`config.mk`:
```
export PLATFORM = ihp-sg13g2
export DESIGN_NAME = span_calc_sequencer
export DESIGN_NICKNAME = d
export VERILOG_FILES = /design/src/rtl/span_calc_sequencer_pkg.sv /design/src/rtl/span_stage_timer.sv /design/src/rtl/span_calc_sequencer.sv
export SDC_FILE = /design/constraint.sdc
export NUM_CORES = 1
export LEC_CHECK = 0
export ABC_AREA = 1
export BUFFER_PORTS_ARGS = -buffer_cell sg13g2_buf_2
export CAP_MARGIN = 20
export CORE_ASPECT_RATIO = 0.9
export CORE_MARGIN = 20
export CORE_UTILIZATION = 30
export DETAILED_ROUTE_END_ITERATION = 8
export PLACE_DENSITY_LB_ADDON = 0.2
export REMOVE_ABC_BUFFERS = 1
export SLEW_MARGIN = 40
export SYNTH_ARGS = -nofsm -noshare
export SYNTH_HDL_FRONTEND = slang
export SYNTH_HIERARCHICAL = 1
export SYNTH_SLANG_ARGS = --single-unit
export TNS_END_PERCENT = 20
```
`constraint.sdc`:
```
create_clock -name clk -period 2.2 [get_ports clk]
set_input_delay 0.44 -clock clk [delete_from_list [all_inputs] [get_ports clk]]
set_output_delay 0.44 -clock clk [all_outputs]
set_load 0.05 [all_outputs]
```
`src/rtl/span_calc_sequencer_pkg.sv`:
```
// Shared types and constants for the SPAN margin sequencer.
package span_pkg;

  localparam int DEFAULT_RESULT_W = 16;

  typedef enum logic [2:0] {
    ST_IDLE      = 3'd0,
    ST_SCAN_RUN  = 3'd1,
    ST_TSC_RUN   = 3'd2,
    ST_CROSS_RUN = 3'd3,
    ST_SUM       = 3'd4
  } seq_state_t;

  localparam logic [1:0] ERR_NONE        = 2'd0;
  localparam logic [1:0] ERR_SCAN        = 2'd1;
  localparam logic [1:0] ERR_TSC         = 2'd2;
  localparam logic [1:0] ERR_CROSS_ABORT = 2'd3;

endpackage

```
`src/rtl/span_stage_timer.sv`:
```
// Per-stage watchdog: counts cycles since the last clear and flags the
// final permitted cycle of a stage (count == TIMEOUT-1).
module span_stage_timer #(
  parameter int TMO_W   = 10,
  parameter int TIMEOUT = 1000
) (
  input  logic clk,
  input  logic reset,
  input  logic clear,
  input  logic enable,
  output logic expired
);

  logic [TMO_W-1:0] count;

  // Cycle counter; holds once the final cycle is reached so it cannot wrap.
  always_ff @(posedge clk) begin
    if (reset) begin
      count <= '0;
    end else if (clear) begin
      count <= '0;
    end else if (enable && !expired) begin
      count <= count + 1'b1;
    end
  end

  assign expired = (count == TMO_W'(TIMEOUT - 1));

endmodule

```
`src/rtl/span_calc_sequencer.sv`:
```
// Sequences scanning-risk, intermonth (TSC) and cross-commodity engines,
// then publishes the saturated sum as the initial margin.
//
// state        | meaning
// -------------+--------------------------------------------------
// ST_IDLE      | waiting for go; margin/status hold last run
// ST_SCAN_RUN  | scan engine started, waiting for scan_done
// ST_TSC_RUN   | tsc engine started, waiting for tsc_done
// ST_CROSS_RUN | cross engine started, waiting for cross_done
// ST_SUM       | one cycle: add latched results, publish margin
module span_calc_sequencer
  import span_pkg::*;
#(
  parameter int RESULT_W = DEFAULT_RESULT_W,
  parameter int TIMEOUT  = 1000,
  parameter int TMO_W    = 10
) (
  input  logic                clk,
  input  logic                reset,
  input  logic                go,
  input  logic                abort,
  output logic                scan_start,
  input  logic                scan_done,
  input  logic [RESULT_W-1:0] scan_result,
  output logic                tsc_start,
  input  logic                tsc_done,
  input  logic [RESULT_W-1:0] tsc_result,
  output logic                cross_start,
  input  logic                cross_done,
  input  logic [RESULT_W-1:0] cross_result,
  output logic                busy,
  output logic                margin_valid,
  output logic [RESULT_W-1:0] margin,
  output logic                margin_sat,
  output logic                error,
  output logic [1:0]          err_code
);

  seq_state_t state;
  seq_state_t state_next;

  logic scan_start_next;
  logic tsc_start_next;
  logic cross_start_next;
  logic tmr_clear;
  logic tmr_enable;
  logic tmr_expired;
  logic accept_go;
  logic latch_scan;
  logic latch_tsc;
  logic latch_cross;
  logic do_sum;
  logic fail;
  logic [1:0] fail_code;

  logic [RESULT_W-1:0] scan_q;
  logic [RESULT_W-1:0] tsc_q;
  logic [RESULT_W-1:0] cross_q;
  logic [RESULT_W+1:0] sum_full;
  logic                sum_over;

  assign tmr_enable = (state == ST_SCAN_RUN) || (state == ST_TSC_RUN) ||
                      (state == ST_CROSS_RUN);

  span_stage_timer #(
    .TMO_W   (TMO_W),
    .TIMEOUT (TIMEOUT)
  ) u_timer (
    .clk     (clk),
    .reset   (reset),
    .clear   (tmr_clear),
    .enable  (tmr_enable),
    .expired (tmr_expired)
  );

  // Next-state and control decode; abort beats done, done beats watchdog.
  always_comb begin
    state_next       = state;
    scan_start_next  = 1'b0;
    tsc_start_next   = 1'b0;
    cross_start_next = 1'b0;
    tmr_clear        = 1'b0;
    accept_go        = 1'b0;
    latch_scan       = 1'b0;
    latch_tsc        = 1'b0;
    latch_cross      = 1'b0;
    do_sum           = 1'b0;
    fail             = 1'b0;
    fail_code        = ERR_NONE;
    case (state)
      ST_IDLE: begin
        if (go) begin
          state_next      = ST_SCAN_RUN;
          scan_start_next = 1'b1;
          tmr_clear       = 1'b1;
          accept_go       = 1'b1;
        end
      end
      ST_SCAN_RUN: begin
        if (abort) begin
          fail      = 1'b1;
          fail_code = ERR_CROSS_ABORT;
        end else if (scan_done) begin
          latch_scan     = 1'b1;
          state_next     = ST_TSC_RUN;
          tsc_start_next = 1'b1;
          tmr_clear      = 1'b1;
        end else if (tmr_expired) begin
          fail      = 1'b1;
          fail_code = ERR_SCAN;
        end
      end
      ST_TSC_RUN: begin
        if (abort) begin
          fail      = 1'b1;
          fail_code = ERR_CROSS_ABORT;
        end else if (tsc_done) begin
          latch_tsc        = 1'b1;
          state_next       = ST_CROSS_RUN;
          cross_start_next = 1'b1;
          tmr_clear        = 1'b1;
        end else if (tmr_expired) begin
          fail      = 1'b1;
          fail_code = ERR_TSC;
        end
      end
      ST_CROSS_RUN: begin
        if (abort) begin
          fail      = 1'b1;
          fail_code = ERR_CROSS_ABORT;
        end else if (cross_done) begin
          latch_cross = 1'b1;
          state_next  = ST_SUM;
        end else if (tmr_expired) begin
          fail      = 1'b1;
          fail_code = ERR_CROSS_ABORT;
        end
      end
      ST_SUM: begin
        if (abort) begin
          fail      = 1'b1;
          fail_code = ERR_CROSS_ABORT;
        end else begin
          do_sum     = 1'b1;
          state_next = ST_IDLE;
        end
      end
      default: state_next = ST_IDLE;
    endcase
    if (fail) begin
      state_next = ST_IDLE;
    end
  end

  // State register plus registered start pulses and busy flag.
  always_ff @(posedge clk) begin
    if (reset) begin
      state       <= ST_IDLE;
      scan_start  <= 1'b0;
      tsc_start   <= 1'b0;
      cross_start <= 1'b0;
      busy        <= 1'b0;
    end else begin
      state       <= state_next;
      scan_start  <= scan_start_next;
      tsc_start   <= tsc_start_next;
      cross_start <= cross_start_next;
      busy        <= (state_next != ST_IDLE);
    end
  end

  // Capture each engine result when its done is accepted.
  always_ff @(posedge clk) begin
    if (reset) begin
      scan_q  <= '0;
      tsc_q   <= '0;
      cross_q <= '0;
    end else begin
      if (latch_scan)  scan_q  <= scan_result;
      if (latch_tsc)   tsc_q   <= tsc_result;
      if (latch_cross) cross_q <= cross_result;
    end
  end

  // Two guard bits hold the carry of a three-term sum.
  assign sum_full = {2'b00, scan_q} + {2'b00, tsc_q} + {2'b00, cross_q};
  assign sum_over = |sum_full[RESULT_W+1:RESULT_W];

  // Published margin and sticky status; margin itself only moves in SUM.
  always_ff @(posedge clk) begin
    if (reset) begin
      margin       <= '0;
      margin_valid <= 1'b0;
      margin_sat   <= 1'b0;
      error        <= 1'b0;
      err_code     <= ERR_NONE;
    end else if (accept_go) begin
      margin_valid <= 1'b0;
      margin_sat   <= 1'b0;
      error        <= 1'b0;
      err_code     <= ERR_NONE;
    end else if (fail) begin
      error        <= 1'b1;
      err_code     <= fail_code;
    end else if (do_sum) begin
      margin       <= sum_over ? '1 : sum_full[RESULT_W-1:0];
      margin_sat   <= sum_over;
      margin_valid <= 1'b1;
    end
  end

endmodule

```
==> key figures, run 1 <==
Drt
  • DR vias/cell: 5.155
  • DRT Pass-1 Iters: 4
  • DRT iter0 DRCs: 154
  • Vias: 4031
  • Routed Antenna Nets: 0
  • DRC: 0
  • DRT Wirelength: 17300 um
  • WL/cell: 22.13 um

Layout
  • Commonest non-fill, non-tap cell in the layout: tiehi
  • Final net count: 829
  • Share of cells above drive strength 1: 19.31%
  • Most frequent cells in the layout: tiehi, o21ai_1, buf_2
  • Area growth syn-to-layout: 26.47%
  • Number of antenna diodes: 0

Timing
  • Final WS setup: 211.0 ps
  • Sum Neg Setup Slack: 0 ps
  • Achievable frequency: 0.5028 GHz
  • Final Cycle Share: 90.41%
  • Fin crit period: 1989 ps
  • Final Hold Fails: 0
  • Rel. slew slack: 79.56%
  • Skew final: 6.177 ps
  • RSZ-0062 raised after global routing: yes
  • Max-fanout violation count: 1
  • Max-slew violation count: 0
  • Transition time at the pin with the least slew margin: 512.6 ps
  • Final Setup Violations: 0

Synth
  • Cell Area, Synth: 8629 sq um
  • Post-synthesis sequential area ratio: 48.82%
  • YS warnings: 4
  • Main synth FF type: dfrbpq_1
  • Synthesized area per cell: 15.09 sq um
  • Yosys reg bits: 86
  • Cell variety after synth: 29
  • Post-Syn Instances: 572

Setup path
  • Reg-to-reg startpoint: tsc_q[0]
  • Setup crit end kind: register
  • Max FO, Critical Path: 8
  • Worst path most repeated cell: nand2_2
  • Slowest cell on crit path: dfrbpq_2
  • Setup CP Type: register to register
  • Worst Path Required: 2370 ps
  • Worst path arrival time: 2160 ps
  • Worst Setup SP: tsc_q[0]
  • R2R depth: 25
  • Largest stage delay, worst path: 190 ps
  • Startpoint types: register

Place
  • Final Wtd Congestion: 0.4941
  • DP Worst Slack: 92.88 ps
  • Post-DP HPWL: 13790 um
  • PortBufs: 79

Clocking
  • Worst-skew pair later-pin latency: 300 ps
  • Depth of the CTS H-tree: 4
  • CTS tree: built
  • Clock transition at path regs: 30 ps
  • CTS Hold Bufs: 0
  • Clock Sinks: 86
  • CTS Root Cell: buf_8
  • CTS max path bufs: 2
  • CTS buffer count: 17

Worst hold path
  • Min-delay src: error
  • Hold Path Stages: 2
  • Hold Crit Class: register to register

Global route
  • Vias in the first global route: 4272
  • GRT overflow: 0
  • Largest net degree at the start of global routing: 17
  • First-pass GRT wire length: 26690 um
  • Initial antenna violation count: 0
  • All-layer global routing usage: 5.362%

Floorplan
  • Core Region: 27670 sq um
  • Die Height: 200.9 um
  • Die X: 218.8 um
  • Starting Density: 31.18%
  • # IOs: 80
  • Placement Rows: 41
  • Tap cell count: 0
  • DIE AREA: 43950 sq um

Power and ir drop
  • Power Dens Cells: 366.6 nW/um^2
  • Leakage: 1094 nW
  • Total Power: 4.001 mW
  • Peak VDD IR: 12240 uV

Run status
  • Status: complete, but fails checks
  • Failing checks: max-fanout violations

Run
  • Max Cap Viol: 0
==> cell usage after synthesis (19+ instances only) <==
master	instances	area, sq um
nor2_1	28	203.2
a21oi_1	69	626.0
nor2b_1	20	181.4
o21ai_1	85	771.1
xnor2_1	26	377.4
nand2_2	21	228.6
nand3_1	19	172.4
inv_1	72	391.9
buf_1	20	145.2
dfrbpq_1	86	4213
nand2_1	44	319.3
==> power by group <==
group / switching [mW] / internal [mW] / total, mW
sequential: 0.0131 / 2.16 / 2.17
clock: 0.503 / 1.10 / 1.61
combinational: 0.140 / 0.0827 / 0.223
==> worst paths after layout <==
check / to / slack, ps
setup / recovery: margin_sat / 210
hold / removal: error / 290
setup reg to reg: margin_sat / 210
hold reg to reg: error / 290
==> worst max-delay path, delay by kind of cell (launching register included) <==
kind                   cells  cell delay, ps
flip-flops                 1             190
AO/OA/AOI/OAI              3             380
AND/OR/NAND/NOR           21            1180
buffers and inverters      1             120
==> per-stage QoR <==
step | instance area, sq um | hold WS (ps) | std cells | utilization (%)
CTS | 10800 | 297.9 | 774 | 39.01
global placement | 9992 | 283.2 | 747 | 36.11
global route | 10910 | 300.0 | 782 | 39.44
detailed placement | 9992 | 289.5 | 747 | 36.11
finish | 10910 | 291.8 | 782 | 39.44
floorplan | 8999 | 270.2 | 632 | -
==> area by class of cell <==
cell class / instances / area [sq um]
multi-input combinational: 387 / 3779
sequential: 86 / 4224
clock buffer: 17 / 749.3
timing repair buffer: 123 / 1081
fill: 1795 / 16760
clock inverter: 10 / 54.43
tie: 86 / 624.2
inverter: 73 / 401.0
==> registers in the layout (all words and copies together) (netlist names) <==
name	cells
cross_q	16
margin	16
scan_q	16
tsc_q	16
u_timer/count	10
state	3
err_code	2
busy	1
cross_start	1
error	1
margin_sat	1
margin_valid	1
scan_start	1
tsc_start	1
==> logic make-up after synthesis <==
group | Yosys count | synth area share, %
DFF | 86 | 48.82
buffers and inverters | 97 | 7.401
other | 2 | 0.1682
and+or+nand+nor | 177 | 18.04
AOI/OAI and AO/OA | 166 | 18.17
xor gates and xnor gates | 44 | 7.401
==> what timing repair did <==
action / CTS / global route
resized for setup: 0 / 16
setup buffers: 0 / 8
setup endpoints to repair: 0 / 16
==> routing by layer <==
layer | vias to the layer above | track usage [%] | routed length [um]
Metal5 | - | 0 | 0
Metal3 | 25 | 8.542 | 7426
Metal1 | 2266 | - | -
Metal2 | 1740 | 13.41 | 9666
Metal4 | 0 | 0.1026 | 209
Power figures use the tool's default switching activity.
==> inputs of run 2 (changes only) <==
CAP_MARGIN = 25   (was 20)
clock period = 2.05 ns   (was 2.2 ns; I/O delays follow)
==> run 2 against run 1 <==
  * The run still ends with max-fanout violations unresolved
  * Clock skew grew 2.1 ps
  * Highest routed layer unchanged
  * Via count grew 2.1%
  * Worst setup slack lost 130 ps
  * Sequential power grew 7%
  * Worst hold slack gained 4.2 ps
  * Utilization grew 0.079 points
  * Non-clock buffer count is the same
  * Fmax grew 0.77%
==> key figures, run 2 (synthesis results as in run 1) <==
Timing
  • RSZ-0062 raised after global routing: yes
  • Achievable frequency: 0.5066 GHz (+0.77%)
  • Max-fanout violation count: 1 (unchanged)
  • Hold slack: 296.0 ps (+4.182 ps)
  • Fin crit period: 1974 ps (-15.15 ps)
  • Final Setup Violations: 0 (unchanged)
  • Skew final: 8.311 ps (+2.134 ps)
  • Final Hold Fails: 0 (unchanged)
  • Rel. slew slack: 86.02% (+6.5 points)
  • Sum Neg Setup Slack: 0 ps (unchanged)
  • Final Cycle Share: 96.29% (+5.9 points)
  • Max-slew violation count: 0 (unchanged)
  • Transition time at the pin with the least slew margin: 350.5 ps (-162.2 ps)

Drt
  • DRT iter0 DRCs: 172 (+12%)
  • Vias: 4114 (+2.1%)
  • Routed Antenna Nets: 0 (unchanged)
  • DRT Wirelength: 17290 um (about the same)
  • WL/cell: 22.12 um (about the same)
  • DR vias/cell: 5.261 (+2.1%)
  • DRC: 0 (unchanged)
  • DRT Pass-1 Iters: 4 (unchanged)

Floorplan
  • DIE AREA: 43950 sq um (unchanged)
  • Die Height: 200.9 um (unchanged)
  • Starting Density: 31.18% (unchanged)
  • # IOs: 80 (unchanged)
  • Die X: 218.8 um (unchanged)
  • Core Region: 27670 sq um (unchanged)
  • Tap cell count: 0 (unchanged)
  • Placement Rows: 41 (unchanged)

Clocking
  • Clock transition at path regs: 30 ps (about the same)
  • Worst-skew pair later-pin latency: 300 ps (about the same)
  • Depth of the CTS H-tree: 4 (unchanged)
  • CTS max path bufs: 2 (unchanged)
  • Clock Sinks: 86 (unchanged)
  • CTS Root Cell: buf_8
  • CTS buffer count: 17 (unchanged)
  • CTS tree: built

Power and ir drop
  • Leakage: 1092 nW (-0.25%)
  • Total Power: 4.306 mW (+7.6%)
  • Peak VDD IR: 4139 uV (-66%)
  • Power Dens Cells: 393.8 nW/um^2 (+7.4%)

Setup path
  • Worst path most repeated cell: nand2_2
  • Slowest cell on crit path: dfrbpq_2
  • Worst Path Required: 2220 ps (-150 ps)
  • Largest stage delay, worst path: 190 ps (about the same)
  • Max FO, Critical Path: 8 (unchanged)
  • Worst path arrival time: 2150 ps (about the same)
  • Setup crit end kind: register
  • Startpoint types: register
  • Setup CP Type: register to register

Layout
  • Final net count: 829 (unchanged)
  • Commonest non-fill, non-tap cell in the layout: tiehi
  • Area growth syn-to-layout: 26.72%
  • FILL cells: 1801 (+0.33%)
  • Share of cells above drive strength 1: 19.57% (+0.26 points)
  • Final Core Density: 39.52% (+0.079 points)
  • Number of antenna diodes: 0 (unchanged)
  • Most frequent cells in the layout: tiehi, o21ai_1, dfrbpq_1

Run status
  • Failing checks: max-fanout violations
  • Status: complete, but fails checks

Global route
  • Vias in the first global route: 4345 (+1.7%)
  • All-layer global routing usage: 5.495% (+0.13 points)
  • GRT overflow: 0 (unchanged)
  • First-pass GRT wire length: 27240 um (+2.1%)
  • Largest net degree at the start of global routing: 17 (unchanged)
  • Initial antenna violation count: 0 (unchanged)

Place
  • PortBufs: 79 (unchanged)
  • Final Wtd Congestion: 0.4957 (+0.32%)
  • Post-DP HPWL: 13890 um (+0.71%)

Run
  • Max Cap Viol: 0 (unchanged)

Worst hold path
  • Hold Crit Class: register to register
## run 2: power breakdown
group          internal [mW]  total [mW]  switching (mW)
logic                 0.0869       0.236           0.149
registers               2.32        2.33          0.0147
clock network           1.18        1.74           0.555
## run 2: final cells by class
| cell class | count | area (sq um) | share of cell area [%] |
|---|---|---|---|
| tie | 86 | 624.2 | 5.708 |
| clock inverter | 10 | 54.43 | 0.4978 |
| clock buffer | 17 | 749.3 | 6.852 |
| timing repair buffer | 123 | 1080 | 9.872 |
| sequential | 86 | 4220 | 38.59 |
| multi-input combinational | 387 | 3807 | 34.81 |
| inverter | 73 | 401.0 | 3.667 |
## run 2: metrics by stage
step	instance area (sq um)	std cells	setup WS [ps]
2_1_floorplan	8999	632	-87.68
3_3_place_gp	9974	744	68.67
3_5_place_dp	9974	744	11.45
4_1_cts	10780	771	5.355
5_1_grt	10940	782	-148.0
6_report	10940	782	76.13
## run 2: layer usage
layer | global-route usage, % | wire length, um | vias to the layer above
Metal1 | - | - | 2264
Metal2 | 14.21 | 9781 | 1785
Metal3 | 8.480 | 7244 | 65
Metal4 | 0.01026 | 268 | 0
Metal5 | 0 | 0 | -
## run 2: what timing repair did
item	in CTS	in global routing
setup buffers	0	11
pin swaps	1	10
resized for setup	0	18
endpoints found under the hold margin	0	0
hold buffers	0	0
endpoints found under the setup margin	1	17
## run 2: worst paths after layout
check	startpoint	to	slack [ps]	cells after the start
worst max register to register	tsc_q[0]	margin_sat	80	25
worst max-delay path	tsc_q[0]	margin_sat	80	25
worst min-delay path	u_timer/count[7]	u_timer/count[7]	300	2
worst min register to register	u_timer/count[7]	u_timer/count[7]	300	2
## run 2: worst max-delay path: cells and delay by family, from the launching register on
family / cells / cell delay [ps]
buffers and inverters: 1 / 120
AO/OA/AOI/OAI: 3 / 390
flip-flops: 1 / 190
AND/OR/NAND/NOR: 21 / 1160
==> inputs of run 3 (changes only) <==
BUFFER_PORTS_ARGS = -buffer_cell sg13g2_buf_4   (was -buffer_cell sg13g2_buf_2)
SLEW_MARGIN = not set   (was 40)
==> run 3 against run 2 <==
  * The flow still finishes with violations (max-fanout violations)
  * Worst setup slack gained 33 ps
  * Combinational power up 11%
  * Sequential share of layout area decreased by 1.4 points
  * Count of clock-buffer cells in the layout stayed put
  * Critical path depth unchanged
  * Via count fell by 2.2%
  * Non-clock buffer count shrank 3
  * Worst hold slack got worse by 14 ps
  * Die area is the same
  * Utilization up 1.5 points
  * Largest power group unchanged
  * Highest routed layer unchanged
==> key figures, run 3 (synthesis results as in run 1) <==
Setup path
  • Worst Setup SP: tsc_q[0]
  • Crit path depth: 25 (unchanged)
  • WP buf/inv: 1 (unchanged)
  • Worst path most repeated cell: nand2_2
  • Crit-path leading delay family: simple AND/OR/NAND/NOR gates
  • Largest stage delay, worst path: 190 ps (about the same)
  • Worst path arrival time: 2110 ps (-40 ps)
  • Startpoint types: register
  • Max FO, Critical Path: 8 (unchanged)
  • Setup crit end kind: register
  • Critical Path Sink: margin_sat
  • Reg-to-reg startpoint: tsc_q[0]
  • Slowest cell on crit path: dfrbpq_2
  • Worst Path Required: 2220 ps (about the same)
  • Worst R2R Setup Slack: 110 ps (+30 ps)
  • R2R depth: 25 (unchanged)
  • Setup CP Type: register to register
  • R2r endpoint: margin_sat

Power and ir drop
  • Sw Share: 16.55% (-0.15 points)
  • Sequential Power Share: 53.9% (-0.2 points)
  • P_sw: 716.6 uW (-0.37%)
  • Peak VDD IR: 6370 uV (+54%)
  • Leakage: 1083 nW (-0.82%)
  • Part of the power in the clock network: 40.1% (-0.3 points)
  • Pint: 3.612 mW (+0.72%)
  • Combinational cell fraction of total power: 6.0% (+0.5 points)
  • Power Dens Cells: 381.4 nW/um^2 (-3.1%)

Clocking
  • CTS Hold Bufs: 0 (unchanged)
  • Worst-skew pair later-pin latency: 300 ps (about the same)
  • Depth of the CTS H-tree: 4 (unchanged)
  • CTS Root Cell: buf_8
  • CTS max path bufs: 2 (unchanged)
  • Clock transition at path regs: 30 ps (about the same)
  • CTS tree: built
  • CTS buffer count: 17 (unchanged)
  • Clock Sinks: 86 (unchanged)

Floorplan
  • Tap cell count: 0 (unchanged)
  • Placement Rows: 41 (unchanged)
  • Die Height: 200.9 um (unchanged)
  • Starting Density: 31.18% (unchanged)
  • Die X: 218.8 um (unchanged)
  • Core Region: 27670 sq um (unchanged)
  • # IOs: 80 (unchanged)
  • DIE AREA: 43950 sq um (unchanged)

Drt
  • WL/cell: 22.06 um (-0.26%)
  • DRT Pass-1 Iters: 4 (unchanged)
  • Routed Antenna Nets: 0 (unchanged)
  • Vias: 4022 (-2.2%)
  • DRT Wirelength: 17180 um (-0.64%)
  • DRC: 0 (unchanged)
  • DRT iter0 DRCs: 144 (-16%)
  • DR vias/cell: 5.163 (-1.9%)

Global route
  • Initial antenna violation count: 0 (unchanged)
  • All-layer global routing usage: 5.458% (-0.038 points)
  • Largest net degree at the start of global routing: 17 (unchanged)
  • First-pass GRT wire length: 26990 um (-0.92%)
  • GRT overflow: 0 (unchanged)
  • Vias in the first global route: 4275 (-1.6%)

Place
  • Final Wtd Congestion: 0.4925 (-0.65%)
  • Dpl cell area: 10400 sq um (+4.3%)
  • Dpl cells: 743 (-0.13%)
  • PortBufs: 79 (unchanged)
  • Post-DP HPWL: 13840 um (-0.33%)
  • DP Worst Slack: 13.13 ps (+1.679 ps)

Layout
  • Number of antenna diodes: 0 (unchanged)
  • FILL cells: 1744 (-3.2%)
  • Commonest non-fill, non-tap cell in the layout: tiehi
  • Share of cells above drive strength 1: 19.77% (+0.20 points)
  • Final Instance Count excl. Fillers: 779 (-0.38%)
  • Most frequent cells in the layout: tiehi, o21ai_1, dfrbpq_1
  • Area growth syn-to-layout: 31.54%
  • Final instance area: 11350 sq um (+3.8%)
  • Final net count: 826 (-0.36%)

Timing
  • Achievable frequency: 0.5153 GHz (+1.7%)
  • Max-fanout violation count: 1 (unchanged)
  • Fin crit period: 1941 ps (-33.34 ps)
  • Skew final: 6.405 ps (-1.906 ps)
  • Hold slack: 282.0 ps (-14.02 ps)
  • Final Setup Violations: 0 (unchanged)
  • Final Cycle Share: 94.66% (-1.6 points)
  • Transition time at the pin with the least slew margin: 424.2 ps (+73.79 ps)
  • Final Hold Fails: 0 (unchanged)
  • Rel. slew slack: 83.08% (-2.9 points)
  • RSZ-0062 raised after global routing: yes
  • Final WS setup: 109.5 ps (+33.34 ps)
  • Max-slew violation count: 0 (unchanged)

Worst hold path
  • Hold Crit Class: input pin to register

Run status
  • Failing checks: max-fanout violations
  • Status: complete, but fails checks

Run
  • Max Cap Viol: 0 (unchanged)
[run 3: cell types whose count changed in the layout (fill, tap and decap cells not counted)]
cell / previous run / this run
nand2_1: 41 / 43
buf_2: 81 / 3
a21oi_1: 63 / 62
nand2_2: 24 / 22
a21oi_2: 16 / 17
buf_1: 39 / 34
buf_4: 1 / 81
[run 3: routing by layer]
layer	GRT usage [%]	up-vias	routed length [um]
Metal1	-	2254	-
Metal2	13.88	1714	9677
Metal3	8.566	54	7193
Metal4	0.05132	0	313
Metal5	0	-	0
[run 3: how the worst min path moves through the flow]
stage | start | to | cells past startpoint | slack, ps
floorplan | u_timer/count[6] | u_timer/count[6] | 2 | 270
global placement | u_timer/count[6] | u_timer/count[6] | 2 | 280
detailed placement | u_timer/count[6] | u_timer/count[6] | 2 | 290
CTS | reset | scan_start | 2 | 260
global route | reset | scan_start | 2 | 270
finish | reset | scan_start | 2 | 280
[run 3: area by class of cell]
| cell class | count | area [sq um] | area share, % |
|---|---|---|---|
| clock inverter | 10 | 54.43 | 0.4795 |
| timing repair buffer | 120 | 1497 | 13.19 |
| clock buffer | 17 | 749.3 | 6.602 |
| multi-input combinational | 387 | 3805 | 33.52 |
| tie | 86 | 624.2 | 5.499 |
| inverter | 73 | 401.0 | 3.533 |
| sequential | 86 | 4220 | 37.18 |
[run 3: timing repair]
item | CTS | global route
endpoints found under the hold margin | 0 | 0
gates cloned | 0 | 0
gates resized for setup | 0 | 17
pin swaps | 1 | 7
setup buffers | 1 | 8
setup endpoints to repair | 2 | 17
[run 3: per-stage QoR]
stage                     setup TNS [ps]  util [%]  total power [mW]
after floorplan                    -1301         -             2.500
after global placement                 0     37.59             2.607
after detailed placement               0     37.59             2.610
after CTS                              0     40.52             4.372
after global routing               -1841     41.02             4.476
final                                  0     41.02             4.329
[run 3: power by group through the flow]
stage / Sequential (mW) / Combinational [mW] / Clock [mW]
2_1_floorplan: 2.36 / 0.139 / 0
3_3_place_gp: 2.35 / 0.257 / 0
3_5_place_dp: 2.35 / 0.258 / 0
4_1_cts: 2.33 / 0.260 / 1.78
5_1_grt: 2.33 / 0.294 / 1.85
6_report: 2.33 / 0.262 / 1.74
